--- config.mk ---
export PLATFORM = asap7
export DESIGN_NAME = issue_select_queue
export DESIGN_NICKNAME = d
export VERILOG_FILES = /design/src/rtl/issue_pkg.sv /design/src/rtl/iq_age_select.sv /design/src/rtl/issue_select_queue.sv
export SDC_FILE = /design/constraint.sdc
export NUM_CORES = 1
export LEC_CHECK = 0
export BUFFER_PORTS_ARGS = -buffer_cell BUFx4_ASAP7_75t_R
export CAP_MARGIN = 15
export CORE_ASPECT_RATIO = 0.6
export CORE_MARGIN = 1
export CORE_UTILIZATION = 62
export CORNER = BC
export CTS_BUF_LIST = BUFx8_ASAP7_75t_R
export DETAILED_ROUTE_END_ITERATION = 12
export PLACE_DENSITY = 0.88
export SLEW_MARGIN = 20
export SYNTH_ARGS = -nofsm -noshare
export SYNTH_HDL_FRONTEND = slang
export SYNTH_SLANG_ARGS = --single-unit
--- constraint.sdc ---
# times in ps, capacitances in fF
create_clock -name clk -period 650 [get_ports clk]
set_input_delay 32.5 -clock clk [delete_from_list [all_inputs] [get_ports clk]]
set_output_delay 32.5 -clock clk [all_outputs]
set_load 0.5 [all_outputs]
--- src/rtl/issue_pkg.sv ---
// Shared types and helpers for the age-ordered issue queue.
package issue_pkg;

  localparam int unsigned LAT_W     = 3;
  localparam int unsigned WDY_W     = 8;
  // Storage width for tags inside an entry; the queue's TAG_W must not exceed it.
  localparam int unsigned TAG_MAX_W = 8;

  typedef struct packed {
    logic                 v;
    logic                 dep;
    logic [LAT_W-1:0]     lat;
    logic [TAG_MAX_W-1:0] tag;
  } iq_entry_t;

  // Latency code L (L+1 cycles) to a left-aligned mask with L+1 ones.
  function automatic logic [WDY_W-1:0] lat_to_wdy(input logic [LAT_W-1:0] l);
    logic [WDY_W-1:0] ones;
    ones = '1;
    return ~(ones >> ({1'b0, l} + 4'd1));
  endfunction

endpackage

--- src/rtl/iq_age_select.sv ---
// Lowest-index priority picker: one-hot grant, binary index and any flag.
module iq_age_select #(
  parameter  int unsigned N  = 4,
  localparam int unsigned IW = (N > 1) ? $clog2(N) : 1
) (
  input  logic [N-1:0]  ready_i,
  output logic [N-1:0]  grant_o,
  output logic [IW-1:0] idx_o,
  output logic          any_o
);

  // Scan upward; the first ready bit wins and blocks all higher ones.
  always_comb begin
    grant_o = '0;
    idx_o   = '0;
    any_o   = 1'b0;
    for (int unsigned i = 0; i < N; i++) begin
      if (ready_i[i] && !any_o) begin
        grant_o[i] = 1'b1;
        idx_o      = IW'(i);
        any_o      = 1'b1;
      end
    end
  end

endmodule

--- src/rtl/issue_select_queue.sv ---
// Age-ordered issue queue: holds dispatched micro-ops until their dependency
// is released by wake, then issues the oldest ready one per cycle.
module issue_select_queue
  import issue_pkg::*;
#(
  parameter int unsigned DEPTH = 4,
  parameter int unsigned TAG_W = 4
) (
  input  logic                   clk,
  input  logic                   rst,
  input  logic                   in_valid,
  output logic                   in_ready,
  input  logic [LAT_W-1:0]       in_lat,
  input  logic                   in_dep,
  input  logic [TAG_W-1:0]       in_tag,
  input  logic                   wake,
  output logic                   issu_en,
  output logic [WDY_W-1:0]       wdy,
  output logic [TAG_W-1:0]       issu_tag,
  output logic [$clog2(DEPTH):0] count
);

  localparam int unsigned CW = $clog2(DEPTH) + 1;
  localparam int unsigned IW = $clog2(DEPTH);

  iq_entry_t              entries_q [DEPTH];
  iq_entry_t              entries_d [DEPTH];
  logic      [CW-1:0]     count_q, count_d;
  logic                   issu_en_q, issu_en_d;
  logic      [WDY_W-1:0]  wdy_q, wdy_d;
  logic      [TAG_W-1:0]  issu_tag_q, issu_tag_d;

  logic      [DEPTH-1:0]  ready_vec;
  logic      [DEPTH-1:0]  sel_grant;
  logic      [IW-1:0]     sel_idx;
  logic                   sel_any;
  logic      [LAT_W-1:0]  sel_lat;
  logic      [TAG_W-1:0]  sel_tag;
  logic                   do_disp;
  logic      [CW-1:0]     app_pos;

  assign in_ready = (count_q < CW'(DEPTH));
  assign count    = count_q;
  assign issu_en  = issu_en_q;
  assign wdy      = wdy_q;
  assign issu_tag = issu_tag_q;

  // Entries eligible to issue this cycle.
  always_comb begin
    ready_vec = '0;
    for (int unsigned i = 0; i < DEPTH; i++) begin
      ready_vec[i] = entries_q[i].v && !entries_q[i].dep;
    end
  end

  iq_age_select #(
    .N (DEPTH)
  ) u_select (
    .ready_i (ready_vec),
    .grant_o (sel_grant),
    .idx_o   (sel_idx),
    .any_o   (sel_any)
  );

  // One-hot mux of the granted entry's latency and tag.
  always_comb begin
    sel_lat = '0;
    sel_tag = '0;
    for (int unsigned i = 0; i < DEPTH; i++) begin
      if (sel_grant[i]) begin
        sel_lat = entries_q[i].lat;
        sel_tag = entries_q[i].tag[TAG_W-1:0];
      end
    end
  end

  // Next queue contents: remove+compact, then wake residents, then append.
  // Wake is applied before the append so a same-edge dispatch keeps its dep.
  always_comb begin
    entries_d = entries_q;
    do_disp   = in_valid && in_ready;
    app_pos   = count_q - CW'(sel_any);

    if (sel_any) begin
      for (int unsigned i = 0; i + 1 < DEPTH; i++) begin
        if (i >= 32'(sel_idx)) begin
          entries_d[i] = entries_q[i+1];
        end
      end
      entries_d[DEPTH-1] = '0;
    end

    if (wake) begin
      for (int unsigned i = 0; i < DEPTH; i++) begin
        if (entries_d[i].v) begin
          entries_d[i].dep = 1'b0;
        end
      end
    end

    if (do_disp) begin
      for (int unsigned i = 0; i < DEPTH; i++) begin
        if (CW'(i) == app_pos) begin
          entries_d[i].v   = 1'b1;
          entries_d[i].dep = in_dep;
          entries_d[i].lat = in_lat;
          entries_d[i].tag = TAG_MAX_W'(in_tag);
        end
      end
    end

    unique case ({do_disp, sel_any})
      2'b10:   count_d = count_q + CW'(1);
      2'b01:   count_d = count_q - CW'(1);
      default: count_d = count_q;
    endcase
  end

  // Issue output values loaded at the edge that removes the entry.
  always_comb begin
    issu_en_d  = sel_any;
    wdy_d      = sel_any ? lat_to_wdy(sel_lat) : '0;
    issu_tag_d = sel_any ? sel_tag : '0;
  end

  // State and output registers.
  always_ff @(posedge clk or negedge rst) begin
    if (!rst) begin
      entries_q  <= '{default: '0};
      count_q    <= '0;
      issu_en_q  <= 1'b0;
      wdy_q      <= '0;
      issu_tag_q <= '0;
    end else begin
      entries_q  <= entries_d;
      count_q    <= count_d;
      issu_en_q  <= issu_en_d;
      wdy_q      <= wdy_d;
      issu_tag_q <= issu_tag_d;
    end
  end

endmodule
# Yosys cells after proc, flatten, opt, wreduce, memory -nomap -nowiden
# Cells that the tools add are included.
[op_classes]
n_reduce_logical = 17
eq_ne = 5
bitwise = 1
add_sub_neg = 4
n_mux = 38
n_lt_le_gt_ge = 4
shifts = 1
[ops]
columns = ["cell", "count"]
rows = [
  ["two-way mux 52 bit", 2],
  ["two-way mux 13 bit", 7],
  ["two-way mux 4 bit", 5],
  ["two-way mux 1 bit", 16],
  ["two-way mux 3 bit", 4],
  ["logical AND 1 bit", 8],
  ["two-way mux 8 bit", 1],
  ["inverter 8 bit", 1],
  ["right shift 8 x 4 -> 8 bit (first input constant)", 1],
  ["zero test 1 bit", 7],
  ["equality test 2 x 3 -> 1 bit (first input constant)", 2],
  ["case mux 3 bit (2 select lines)", 1],
  ["adder 3 x 1 -> 4 bit (second input constant)", 1],
  [">= comparator 1 x 2 -> 1 bit (first input constant)", 2],
  ["two-way mux 2 bit", 2],
  ["adder 3 x 1 -> 3 bit (second input constant)", 1],
  ["equality test 1 x 3 -> 1 bit (first input constant)", 1],
  ["zero test 3 bit", 1],
  ["< comparator 3 bit (second input constant)", 1],
  ["subtractor 3 x 1 -> 3 bit", 1],
  ["subtractor 3 x 1 -> 3 bit (second input constant)", 1],
  ["equality test 2 x 1 -> 1 bit (second input constant)", 1],
  ["equality test 2 bit (second input constant)", 1],
  [">= comparator 2 bit (first input constant)", 1],
  ["nonzero test 2 bit", 1],
]
[totals]
inputBits = 12
register_bits = 68

# Depth between registers and ports, before layout
# Gate-level depths: netlist of the first run.
[depth]
word_depth = 19
mapped_depth = 8

# Hierarchy
# From an unflattened synthesis of the first run, not the netlist that was laid out.
[unflattened]
cells_unflattened = 305
area_unflattened_um2 = 45.154
[modules_own_cells]
columns = ["mod", "n_inst", "area_each_um2", "cells_each"]
rows = [
  ["issue_select_queue", 1, 44.104, 294],
  ["iq_age_select", 1, 1.050, 11],
]

# Least setup slack after synthesis of the first run
# No wires, ideal clock.
[synth_path]
kind = "register to register"
from = "register entries_q[25] (netlist bit)"
to = "register entries_q[26] (netlist bit)"
path_slack_ps = 435.3
arrival_time_ps = 200.0
synth_period_minus_slack_ps = 214.7
path_buffers = 2
stages_incl_launch_ff = 8
setup_time_ps = 14.7
cell_sequence = "DFFASRHQNx1 -> INVx1 -> AO222x2 -> BUFx6f -> OR5x1 -> BUFx6f -> NAND2x2 -> AO21x2"
[synth_via]
elab_chain_len = 11
word_cells_on_any_way = 15
classes_between = "add/sub (1); order compare (1); eq/ne (1); mux (8); reduce/logical (4)"
[synth_rtl]
columns = ["item", "line_no", "rtl"]
rows = [
  ["from (decl)", "issue_select_queue.sv:26", "iq_entry_t entries_q [DEPTH];"],
  ["from (signal assigned)", "issue_select_queue.sv:135", "entries_q <= entries_d;"],
  ["logical AND 1 bit (*)", "issue_select_queue.sv:52", "ready_vec[i] = entries_q[i].v && !entries_q[i].dep;"],
  ["logical AND 1 bit (*)", "iq_age_select.sv:18", "if (ready_i[i] && !any_o) begin"],
  ["branches (longest 8 deep; another with subtractor 3 x 1 -> 3 bit)", "--", ""],
  ["two-way mux 52 bit (*)", "issue_select_queue.sv:101", "if (do_disp) begin"],
]
# Every way passes the cells marked *.
# A chain may end at the register's enable or synchronous reset.

# Final worst setup path of the first run
[layout_path]
from = "register entries_q[50] (netlist bit)"
to = "register entries_q[13] (netlist bit)"
[layout_via]
elab_chain_len = 17
word_cells_on_any_way = 22
classes_between = "add/sub (1); order compare (1); eq/ne (1); mux (11); reduce/logical (8)"
[layout_rtl]
columns = ["item", "line_no"]
rows = [
  ["zero test 1 bit (*)", "issue_select_queue.sv:52"],
  ["logical AND 1 bit (*)", "issue_select_queue.sv:52"],
  ["two-way mux 1 bit (*)", "iq_age_select.sv:18"],
  ["branches (longest 13 deep; another with subtractor 3 x 1 -> 3 bit)", "--"],
  ["two-way mux 52 bit (*)", "issue_select_queue.sv:101"],
]
# Marked as above.

==> results of run 1 <==
-- per-stage QoR --
| step | power [W] | instances |
|---|---|---|
| floorplan | 0.000301 | 339 |
| global route | 0.000409 | 402 |
| detailed placement | 0.000319 | 395 |
| CTS | 0.000398 | 402 |
| finish | 0.000399 | 402 |
| global placement | 0.000317 | 395 |
-- path summary, 6_finish.rpt --
kind                                          from                 endpoint  cells past startpoint
min in group clk                         in_tag[1]  entries_q[40]$_DFF_PN0_                      2
setup / recovery           entries_q[50]$_DFF_PN0_  entries_q[13]$_DFF_PN0_                      5
hold reg to reg             entries_q[3]$_DFF_PN0_    issu_tag[3]$_DFF_PN0_                      1
hold / removal                                 rst   entries_q[2]$_DFF_PN0_                      1
setup reg to reg           entries_q[50]$_DFF_PN0_  entries_q[13]$_DFF_PN0_                      5
max in group asynchronous                      rst  entries_q[26]$_DFF_PN0_                      1
-- cell usage after synthesis, drive strengths merged --
| master | count |
|---|---|
| DFFASRHQN | 51 |
| AO222 | 1 |
| AND4 | 10 |
| AOI22 | 2 |
| AO21 | 28 |
| OR3 | 6 |
| OR5 | 2 |
| NAND3 | 3 |
| AND5 | 1 |
| OR2 | 2 |
| NAND2 | 56 |
| OAI21 | 6 |
| AND3 | 13 |
| OA222 | 8 |
| OA21 | 21 |
| BUF | 18 |
| AND2 | 3 |
| AO221 | 1 |
| AO32 | 14 |
| XNOR2 | 2 |
| AO22 | 1 |
| NOR2 | 2 |
| INV | 33 |
| TIEHI | 1 |
| NOR3 | 1 |
| AOI21 | 2 |
| OAI22 | 1 |
-- state kept, by name, indices dropped and copies added (netlist names) --
signal,count
issu_en,1
count,3
entries_q,36
issu_tag,4
wdy,7
-- worst max-delay path, stage by stage (launching register included) --
cell	delay, ps
DFFASRHQNx1	68
INVx1	16
OA222x2	42
AO21x1	59
NAND3x1	59
OA21x2	26
-- placed cells by master (no fill, tap or decap) --
cell type	n
BUFx4	28
OA222x2	8
INVx3	1
OA21x2	21
INVx2	1
AO221x1	1
DFFASRHQNx1	51
INVx1	31
NOR3x1	1
NOR2x1	2
AND5x1	1
AO21x1	13
BUFx8	6
AO32x1	14
AOI22x1	2
AND4x1	10
AND2x2	2
NAND2x1	54
AO22x1	1
OR5x1	2
OAI21x1	6
OR3x2	1
AO222x2	1
TIEHIx1	51
XNOR2x2	2
OR2x2	2
NAND2x2	2
OR3x1	5
AND2x4	1
AO21x2	15
NAND3x1	2
AOI21x1	2
NAND3x2	1
AND3x1	13
OAI22x1	1
INVx5	1
-- metal layers --
metal / global-route usage / vias up / part of all wire
M1: - / 1093 / -
M2: 0.264 / 1589 / 0.32
M3: 0.187 / 349 / 0.46
M4: 0.0420 / 34 / 0.20
M5: 0.0180 / 0 / 0.024
M6: 0 / 0 / 0
M7: 0 / - / 0
-- final cells by class --
| class | count | share of cell area |
|---|---|---|
| Multi-Input combinational cell | 186 | 0.407 |
| Sequential cell | 51 | 0.404 |
| Timing Repair Buffer | 28 | 0.0597 |
| Tie cell | 51 | 0.0466 |
| Inverter | 33 | 0.0320 |
| Tap cell | 46 | 0.0280 |
| Clock buffer | 6 | 0.0219 |
| Clock inverter | 1 | 0.00122 |
-- kinds of logic after synthesis --
kind of cell | count (synthesis)
flops | 51
buf+inv | 51
compound gates | 85
simple gates | 99
other cells | 1
xor+xnor | 2
-- power by group through the flow --
stage | clock network (W) | registers (W) | logic (W)
6_report | 0.0000797 | 0.000191 | 0.000129
3_3_place_gp | 0 | 0.000192 | 0.000125
4_1_cts | 0.0000798 | 0.000190 | 0.000128
2_1_floorplan | 0 | 0.000183 | 0.000117
5_1_grt | 0.0000823 | 0.000193 | 0.000133
3_5_place_dp | 0 | 0.000193 | 0.000127
==> run summary, run 1 <==
DR WL/cell - 2.17 µm
Int Power - 0.000268 W
# resized after CTS - 0
Max Root-Sink Buffers - 2
Layout area overhead - 13.5%
Routed vias/inst - 7.62
Period utilization - 0.451
Buffers on Ports - 28
Slew headroom - 0.644
Initial Utilization - 0.642
Post-route cell area - 47.9 µm²
Num rows - 23
Gate power share - 0.322
M2 WL - 275 µm
Synth Cell Area - 42.2 µm²
Sw frac - 0.329
Max VDD drop - 4.31 mV
Core Util, Final - 0.729
Fin nets - 368
Post-CTS setup buffers - 0
Multi-input gate area - 19.5 µm²
M3 WL - 397 µm
WL M4 - 178 µm
Slew Limit Fails - 0
DRT iter0 DRCs - 107
TritonCTS clock tree - done
Worst Setup Slack, final - 357 ps
Area post-placement - 46.8 µm²
First-pass GRT wire length - 1370 µm
# DRC - 0
Area contributors post-synth - DFFASRHQNx1 46%, NAND2x1 11%, OA21x2 5.1%
Final setup viols - 0
R2R setup slack - 357 ps
Crit path DAT - 316 ps
Status - complete, no violations
Leak - 24.6 nW
Final antenna-violating net count - 0
DR pass1 iterations - 4
Top Ports - 29
Synth warn - 1
Critical path type - flop to flop
Core ar. - 65.7 µm²
RePlAce Congestion - 0.583
Final Skew - 3.02 ps
Clk network pwr share - 0.200
Largest net degree at the start of global routing - 52
Total GRT Usage - 0.104
Xor/xnor share of the synthesized area - 0.00760
Main combinational cell family by area after synthesis - compound AO/OA/AOI/OAI gates
Hold_ws - 7.84 ps
Max-capacitance violation count - 0
H-tree levels - 2
Fmax - 3.41 GHz
Sequential cell area - 19.3 µm²
Register area share after synthesis - 0.458
Post-synthesis adder-cell area fraction - 0
Synth area leader - DFFASRHQNx1
Final global-route overflow total - 0
Hold violation count in the final report - 0
Post-Syn Instances - 289
Vias in the first global route - 2586
Via count - 3065
Syn avg cell area - 0.146 µm²
Worst-Skew Late Latency - 38 ps
Hold Crit Class - input port to async pin
Minimum clock period - 293 ps
Hold-fix buffers, CTS - 0
Pwr per Cell Area - 8340 nW/µm²
Simple-gate share of the synthesized area - 0.225
Unrepaired setup endpoints after global routing - false
DP Wirelength - 619 µm
Die height - 8.39 µm
Startpoint types - flop
Register bit total from synthesis - 51
CP Max Fanout - 20
Fill count - 315
Pre-CTS setup slack - 368 ps
Crit path required time - 673 ps
Post-Route Setup TNS - 0 ps
Final wirelength - 871 µm
Die X - 12.7 µm
TritonCTS buffer count - 5
Sequential group share of total power - 0.479
Top cell type's share of synthesized area - 0.458
CTS root buffer - BUFx8
Die area - 106 µm²
Sw power - 0.000131 W
Share of layout cells above drive strength 1 - 0.261
Post-synthesis compound-gate area fraction - 0.229
Crit end category - flop
CTS Sinks - 51
Synth cell types - 37
Slew @ Worst Pin - 114 ps
Reg clk slew, reported paths - 15 ps
# diodes - 0
Power figures use the tool's default switching activity.
==> run 2: changes to the inputs <==
--- a/config.mk
+++ b/config.mk
@@ -9,11 +9,11 @@
 export CAP_MARGIN = 15
 export CORE_ASPECT_RATIO = 0.6
 export CORE_MARGIN = 1
-export CORE_UTILIZATION = 62
+export CORE_UTILIZATION = 61
 export CORNER = BC
 export CTS_BUF_LIST = BUFx8_ASAP7_75t_R
 export DETAILED_ROUTE_END_ITERATION = 12
-export PLACE_DENSITY = 0.88
+export PLACE_DENSITY = 0.87
 export SLEW_MARGIN = 20
 export SYNTH_ARGS = -nofsm -noshare
 export SYNTH_HDL_FRONTEND = slang
==> constraint.sdc (replaced) <==
# times in ps, capacitances in fF
create_clock -name clk -period 310 [get_ports clk]
set_input_delay 15.5 -clock clk [delete_from_list [all_inputs] [get_ports clk]]
set_output_delay 15.5 -clock clk [all_outputs]
set_load 0.5 [all_outputs]
==> run 2 against run 1 <==
  * Sequential power up 110%
  * Highest routed layer unchanged
  * Count of clock-buffer cells in the layout down 1
  * Clock skew down 0.43 ps
  * Die area up 1.3%
  * Critical path type unchanged
  * Worst setup slack worse by 310 ps
  * Clock power up 120%
  * Final area up 2.2%
  * Critical endpoint is now entries_q[47]$_DFF_PN0_
  * Sequential share of layout area down 0.87 points
==> run summary, run 2 (synthesized netlist as in run 1, its figures left out) <==
Status - complete, no violations
Slew @ Worst Pin - 107 ps
Fmax - 3.86 GHz
Reg clk slew, reported paths - 15 ps
Share of layout cells above drive strength 1 - 0.289
Period utilization - 0.837
Pwr per Cell Area - 17200 nW/µm²
Max Root-Sink Buffers - 2
Vias in the first global route - 2733
Leak - 25.6 nW
DRT iter0 DRCs - 130
Max FFs per register - 36
Unrepaired setup endpoints after global routing - false
CP cell instances - INVx1, OA222x2, AO21x1, BUFx3, NAND3x2, OA21x2
Max VDD drop - 10.3 mV
Minimum clock period - 259 ps
Post-Route Setup TNS - 0 ps
Initial Utilization - 0.636
First-pass GRT wire length - 1390 µm
Routed vias/inst - 7.56
DR WL/cell - 2.17 µm
Last element of the critical path - entries_q[47]$_DFF_PN0_
# diodes - 0
Crit path DAT - 283 ps
Clk network pwr share - 0.204
Die area - 108 µm²
Sequential group share of total power - 0.474
CP max stage cell - DFFASRHQNx1
Fill count - 346
Final antenna-violating net count - 0
Commonest non-fill, non-tap cell in the layout - NAND2x1
Buffers on Ports - 28
Sw frac - 0.343
CTS root buffer - BUFx8
Crit path buf inv count - 2
Most frequent cells in the layout - 54 x NAND2x1, 51 x DFFASRHQNx1, 51 x TIEHIx1, 31 x INVx1, 28 x BUFx4
Worst r2r path cells - 6
Core Util, Final - 0.737
TritonCTS buffer count - 5
Hold Crit Class - input port to async pin
Hold violation count in the final report - 0
Top Ports - 29
CP max stage delay - 69 ps
H-tree levels - 2
Int Power - 0.000555 W
Crit path required time - 334 ps
Crit end category - flop
Sw power - 0.000289 W
Die height - 8.44 µm
# DRC - 0
Largest net degree at the start of global routing - 52
CP Max Fanout - 14
Gate power share - 0.322
RePlAce Congestion - 0.575
Startpoint types - flop
Final wirelength - 903 µm
R2R setup slack - 51 ps
DP Wirelength - 625 µm
Worst R2R Start - entries_q[50]$_DFF_PN0_
DR pass1 iterations - 4
Stages on the worst setup path - 6
Overall power - 0.000844 W
Via count - 3144
CP delay by family, top - compound AO/OA/AOI/OAI gates
CTS Sinks - 51
Crit path from - entries_q[50]$_DFF_PN0_
Final Skew - 2.59 ps
Die X - 12.7 µm
Slew headroom - 0.665
Reg2reg end - entries_q[47]$_DFF_PN0_
Max-capacitance violation count - 0
Largest register by flop count - entries_q
Post-CTS setup buffers - 0
Final setup viols - 0
Core ar. - 66.4 µm²
TritonCTS clock tree - done
Num rows - 23
Critical path type - flop to flop
Total GRT Usage - 0.104
Final global-route overflow total - 0
Fin nets - 381
Layout area overhead - 16.0%
Slew Limit Fails - 0
Worst-Skew Late Latency - 38 ps
[run 2: cell count changes in the layout (fill, tap and decap cells not counted)]
cell   delta
INVx2     -1
BUFx3     +4
BUFx2     +9
BUFx8     -1
INVx4     +2
INVx5     +1
[run 2: through the flow]
stage	instance area (µm²)	hold slack, ps	setup WS (ps)	std cells
after floorplan	44.4	-1.40	95.3	339
after global placement	47.1	35.3	62.9	399
after detailed placement	47.1	35.0	59.1	399
after CTS	48.9	5.17	57.3	416
after global routing	48.9	3.53	46.9	416
final	48.9	0.393	50.6	416
[run 2: worst reg2reg max path, stage delays in order, from the launching register on]
cell and delay [ps]:
DFFASRHQNx1 69, INVx1 16, OA222x2 44, AO21x1 38
BUFx3 29, NAND3x2 28, OA21x2 23
[run 2: how the worst min path moves through the flow]
| stage | start | end | slack, ps | cells after the start |
|---|---|---|---|---|
| floorplan | rst | count[0]$_DFFE_PN0P_ | -1 | 0 |
| global placement | rst | entries_q[2]$_DFF_PN0_ | 35 | 1 |
| detailed placement | rst | entries_q[28]$_DFF_PN0_ | 35 | 1 |
| CTS | rst | entries_q[28]$_DFF_PN0_ | 5 | 2 |
| global route | rst | entries_q[2]$_DFF_PN0_ | 4 | 2 |
| finish | rst | entries_q[28]$_DFF_PN0_ | 0.4 | 2 |
[run 2: repair_timing]
action,CTS,global route
resized for setup,0,0
setup endpoints to repair,0,0
endpoints found under the hold margin,80,0
hold buffers,9,0
[run 2: power by group through the flow]
stage               Sequential (W)  Clock (W)  Combinational [W]
global placement          0.000403          0           0.000262
detailed placement        0.000404          0           0.000265
floorplan                 0.000384          0           0.000246
global route              0.000405   0.000179           0.000281
CTS                       0.000399   0.000172           0.000270
finish                    0.000400   0.000172           0.000272
[run 2: per-layer routing]
layer	up-vias	wire length [µm]	track usage
M7	-	0	0
M6	0	0	0
M5	0	16	0.0183
M4	26	158	0.0372
M3	315	416	0.192
M2	1683	312	0.265
M1	1120	-	-
[run 2: cell type report]
class | instances | area [µm²] | share of cell area
clock inverter | 3 | 0.277 | 0.00566
sequential | 51 | 19.3 | 0.395
inverter | 33 | 1.53 | 0.0313
tie | 51 | 2.23 | 0.0456
multi-input combinational | 186 | 19.5 | 0.398
timing repair buffer | 41 | 3.86 | 0.0789
clock buffer | 5 | 0.875 | 0.0179
tap | 46 | 1.34 | 0.0274
==> run 3: changes to the inputs <==
--- a/config.mk
+++ b/config.mk
@@ -5,15 +5,16 @@
 export SDC_FILE = /design/constraint.sdc
 export NUM_CORES = 1
 export LEC_CHECK = 0
+export ABC_AREA = 1
 export BUFFER_PORTS_ARGS = -buffer_cell BUFx4_ASAP7_75t_R
 export CAP_MARGIN = 15
 export CORE_ASPECT_RATIO = 0.6
 export CORE_MARGIN = 1
-export CORE_UTILIZATION = 61
+export CORE_UTILIZATION = 56
 export CORNER = BC
 export CTS_BUF_LIST = BUFx8_ASAP7_75t_R
 export DETAILED_ROUTE_END_ITERATION = 12
-export PLACE_DENSITY = 0.87
+export PLACE_DENSITY = 0.84
 export SLEW_MARGIN = 20
 export SYNTH_ARGS = -nofsm -noshare
 export SYNTH_HDL_FRONTEND = slang
==> constraint.sdc (replaced) <==
# times in ps, capacitances in fF
create_clock -name clk -period 210 [get_ports clk]
set_input_delay 10.5 -clock clk [delete_from_list [all_inputs] [get_ports clk]]
set_output_delay 10.5 -clock clk [all_outputs]
set_load 0.5 [all_outputs]
==> run 3 against run 2 <==
  * The run now ends with setup timing unresolved
  * Sequential power shrank 41%
  * Clock skew shrank 0.40 ps
  * Register-to-register slack got worse by 52 ps
  * Count of clock-buffer cells in the layout rose by 2
  * Critical endpoint is now entries_q[10]$_DFF_PN0_
==> run summary, run 3 <==
Max VDD drop - 4.27 mV
CP Max Fanout - 7
Top Ports - 29
Most frequent cells in the layout - 70 x NAND2x1, 64 x INVx1, 51 x DFFASRHQNx1, 51 x TIEHIx1, 38 x BUFx3
TritonCTS buffer count - 5
Minimum clock period - 211 ps
Reg2reg end - entries_q[10]$_DFF_PN0_
Period utilization - 1.01
Max-capacitance violation count - 0
Post-synth top cells - 74 x NAND2x1, 63 x INVx1, 51 x DFFASRHQNx1
Crit end category - flop
Die height - 9.19 µm
Die X - 14.0 µm
Final Skew - 2.19 ps
Largest net degree at the start of global routing - 52
Slew headroom - 0.645
Register area share after synthesis - 0.401
M3 WL - 482 µm
Leak - 39.8 nW
Unrepaired setup endpoints after global routing - true
Max FFs per register - 36
Largest register by flop count - entries_q
Share of layout cells above drive strength 1 - 0.277
Synth cell types - 33
Status - finished, violations left
Initial Utilization - 0.576
Crit path required time - 234 ps
DR WL/cell - 1.82 µm
Final setup viols - 3
Final global-route overflow total - 0
Startpoint types - flop
Top cell type's share of synthesized area - 0.401
Die area - 128 µm²
Failing checks - setup timing
WL M4 - 134 µm
R2R setup slack - -1 ps
Pre-CTS setup slack - -7.55 ps
H-tree levels - 2
RePlAce Congestion - 0.536
Buffers on Ports - 28
# DRC - 0
Register bit total from synthesis - 51
Crit path DAT - 235 ps
Post-Syn Instances - 358
Num rows - 26
Post-Route Setup TNS - -1.78 ps
Synth warn - 1
Last element of the critical path - entries_q[10]$_DFF_PN0_
First-pass GRT wire length - 1500 µm
TritonCTS clock tree - done
CTS root buffer - BUFx8
Final antenna-violating net count - 0
Critical path type - flop to flop
DR pass1 iterations - 3
Synth Cell Area - 48.2 µm²
Synth area leader - DFFASRHQNx1
Core ar. - 83.8 µm²
Hold_ws - 3.64 ps
Max Root-Sink Buffers - 2
Hold Crit Class - input port to flop
Area contributors post-synth - DFFASRHQNx1 40%, NAND2x1 13%, OAI21x1 7.0%
Worst R2R Start - entries_q[38]$_DFF_PN0_
Fmax - 4.74 GHz
Final wirelength - 989 µm
DRT iter0 DRCs - 64
Worst Setup Slack, final - -1.19 ps
Worst-Skew Late Latency - 38 ps
Total GRT Usage - 0.0920
Commonest non-fill, non-tap cell in the layout - NAND2x1
M2 WL - 359 µm
Syn avg cell area - 0.135 µm²
Slew Limit Fails - 0
Hold violation count in the final report - 0
Count leader, synth - NAND2x1
Worst r2r path cells - 10
Slew @ Worst Pin - 113 ps
Vias in the first global route - 3100
Fin nets - 502
Reg clk slew, reported paths - 14 ps
Synth Flop Type - DFFASRHQNx1
Fill count - 404
Routed vias/inst - 6.31
Async SR Flop Fraction - 1.00
CTS Sinks - 51
DP Wirelength - 685 µm
Crit path from - entries_q[38]$_DFF_PN0_
Via count - 3428
Pwr per Cell Area - 8870 nW/µm²
Layout area overhead - 27.6%
# diodes - 0
## run 3: changes by cell type in the layout (fill, tap and decap cells not counted), moves of 11 or more
cell	delta
BUFx6f	+12
NAND2x1	+16
AO21x2	-14
AO32x1	-14
AND3x1	-11
BUFx3	+34
OAI21x1	+23
NOR2x1	+28
OA21x2	-17
INVx1	+33
## run 3: cell type report
cell class | count | area (µm²) | area share
Multi-Input combinational cell | 223 | 25.3 | 0.411
Sequential cell | 51 | 19.3 | 0.314
Timing Repair Buffer | 91 | 8.92 | 0.145
Inverter | 67 | 3.00 | 0.0488
Tie cell | 51 | 2.23 | 0.0362
Tap cell | 52 | 1.52 | 0.0246
Clock buffer | 7 | 1.22 | 0.0199
Clock inverter | 1 | 0.0437 | 0.000711
## run 3: report_power, final
| group | switching [W] | leakage, nW | total (W) | internal (W) |
|---|---|---|---|---|
| sequential | 0 | 5.62 | 0.000238 | 0.000238 |
| combinational | 0.0000258 | 33.1 | 0.0000364 | 0.0000105 |
| clock | 0.000120 | 1.08 | 0.000272 | 0.000152 |
| total | 0.000146 | 39.8 | 0.000546 | 0.000400 |
## run 3: timing repair
item | CTS | global route
pin swaps | 4 | 12
gates resized for setup | 3 | 13
gates cloned | 2 | 2
hold buffers | 9 | 2
endpoints found under the setup margin | 32 | 34
setup buffers | 4 | 9
hold endpoints to repair | 60 | 4
## run 3: kinds of logic (layout without fill, tap and decap cells)
family,count (synthesis),in the layout,synth area share
other,1,51,0.000907
AOI/OAI and AO/OA,79,79,0.195
and+or+nand+nor,140,142,0.298
DFF,51,51,0.401
xor gates and xnor gates,2,2,0.00665
buffers and inverters,85,166,0.0986
## run 3: worst max-delay path: stages (launching register included)
cell and delay, ps:
DFFASRHQNx1 46, INVx2 9, NAND2x2 16, NAND2x2 12, NOR2x2 10, BUFx3 15
NAND2x1 8, OR4x1 33, BUFx6f 21, NOR2x1 9, AO21x1 13
## run 3: routing by layer
metal | GRT usage | vias to the layer above | part of all wire
M7 | 0 | - | 0
M6 | 0 | 0 | 0
M5 | 0.0147 | 0 | 0.013
M4 | 0.0274 | 20 | 0.14
M3 | 0.180 | 215 | 0.49
M2 | 0.226 | 1868 | 0.36
M1 | - | 1325 | -
## run 3: worst min path at each step
stage,start,to,cells past startpoint
after detailed placement,rst,entries_q[1]$_DFF_PN0_,1
after global placement,rst,entries_q[1]$_DFF_PN0_,1
after floorplan,rst,count[0]$_DFFE_PN0P_,0
final,in_tag[1],entries_q[27]$_DFF_PN0_,4
after global routing,in_tag[1],entries_q[27]$_DFF_PN0_,4
after CTS,rst,entries_q[1]$_DFF_PN0_,2
## run 3: per-stage QoR
step,std cells,instance area (µm²),utilization,power (W)
2_1_floorplan,408,50.5,-,0.000258
3_3_place_gp,507,56.8,0.678,0.000275
3_5_place_dp,507,56.8,0.678,0.000275
4_1_cts,530,59.4,0.709,0.000545
5_1_grt,543,61.5,0.735,0.000558
6_report,543,61.5,0.735,0.000546
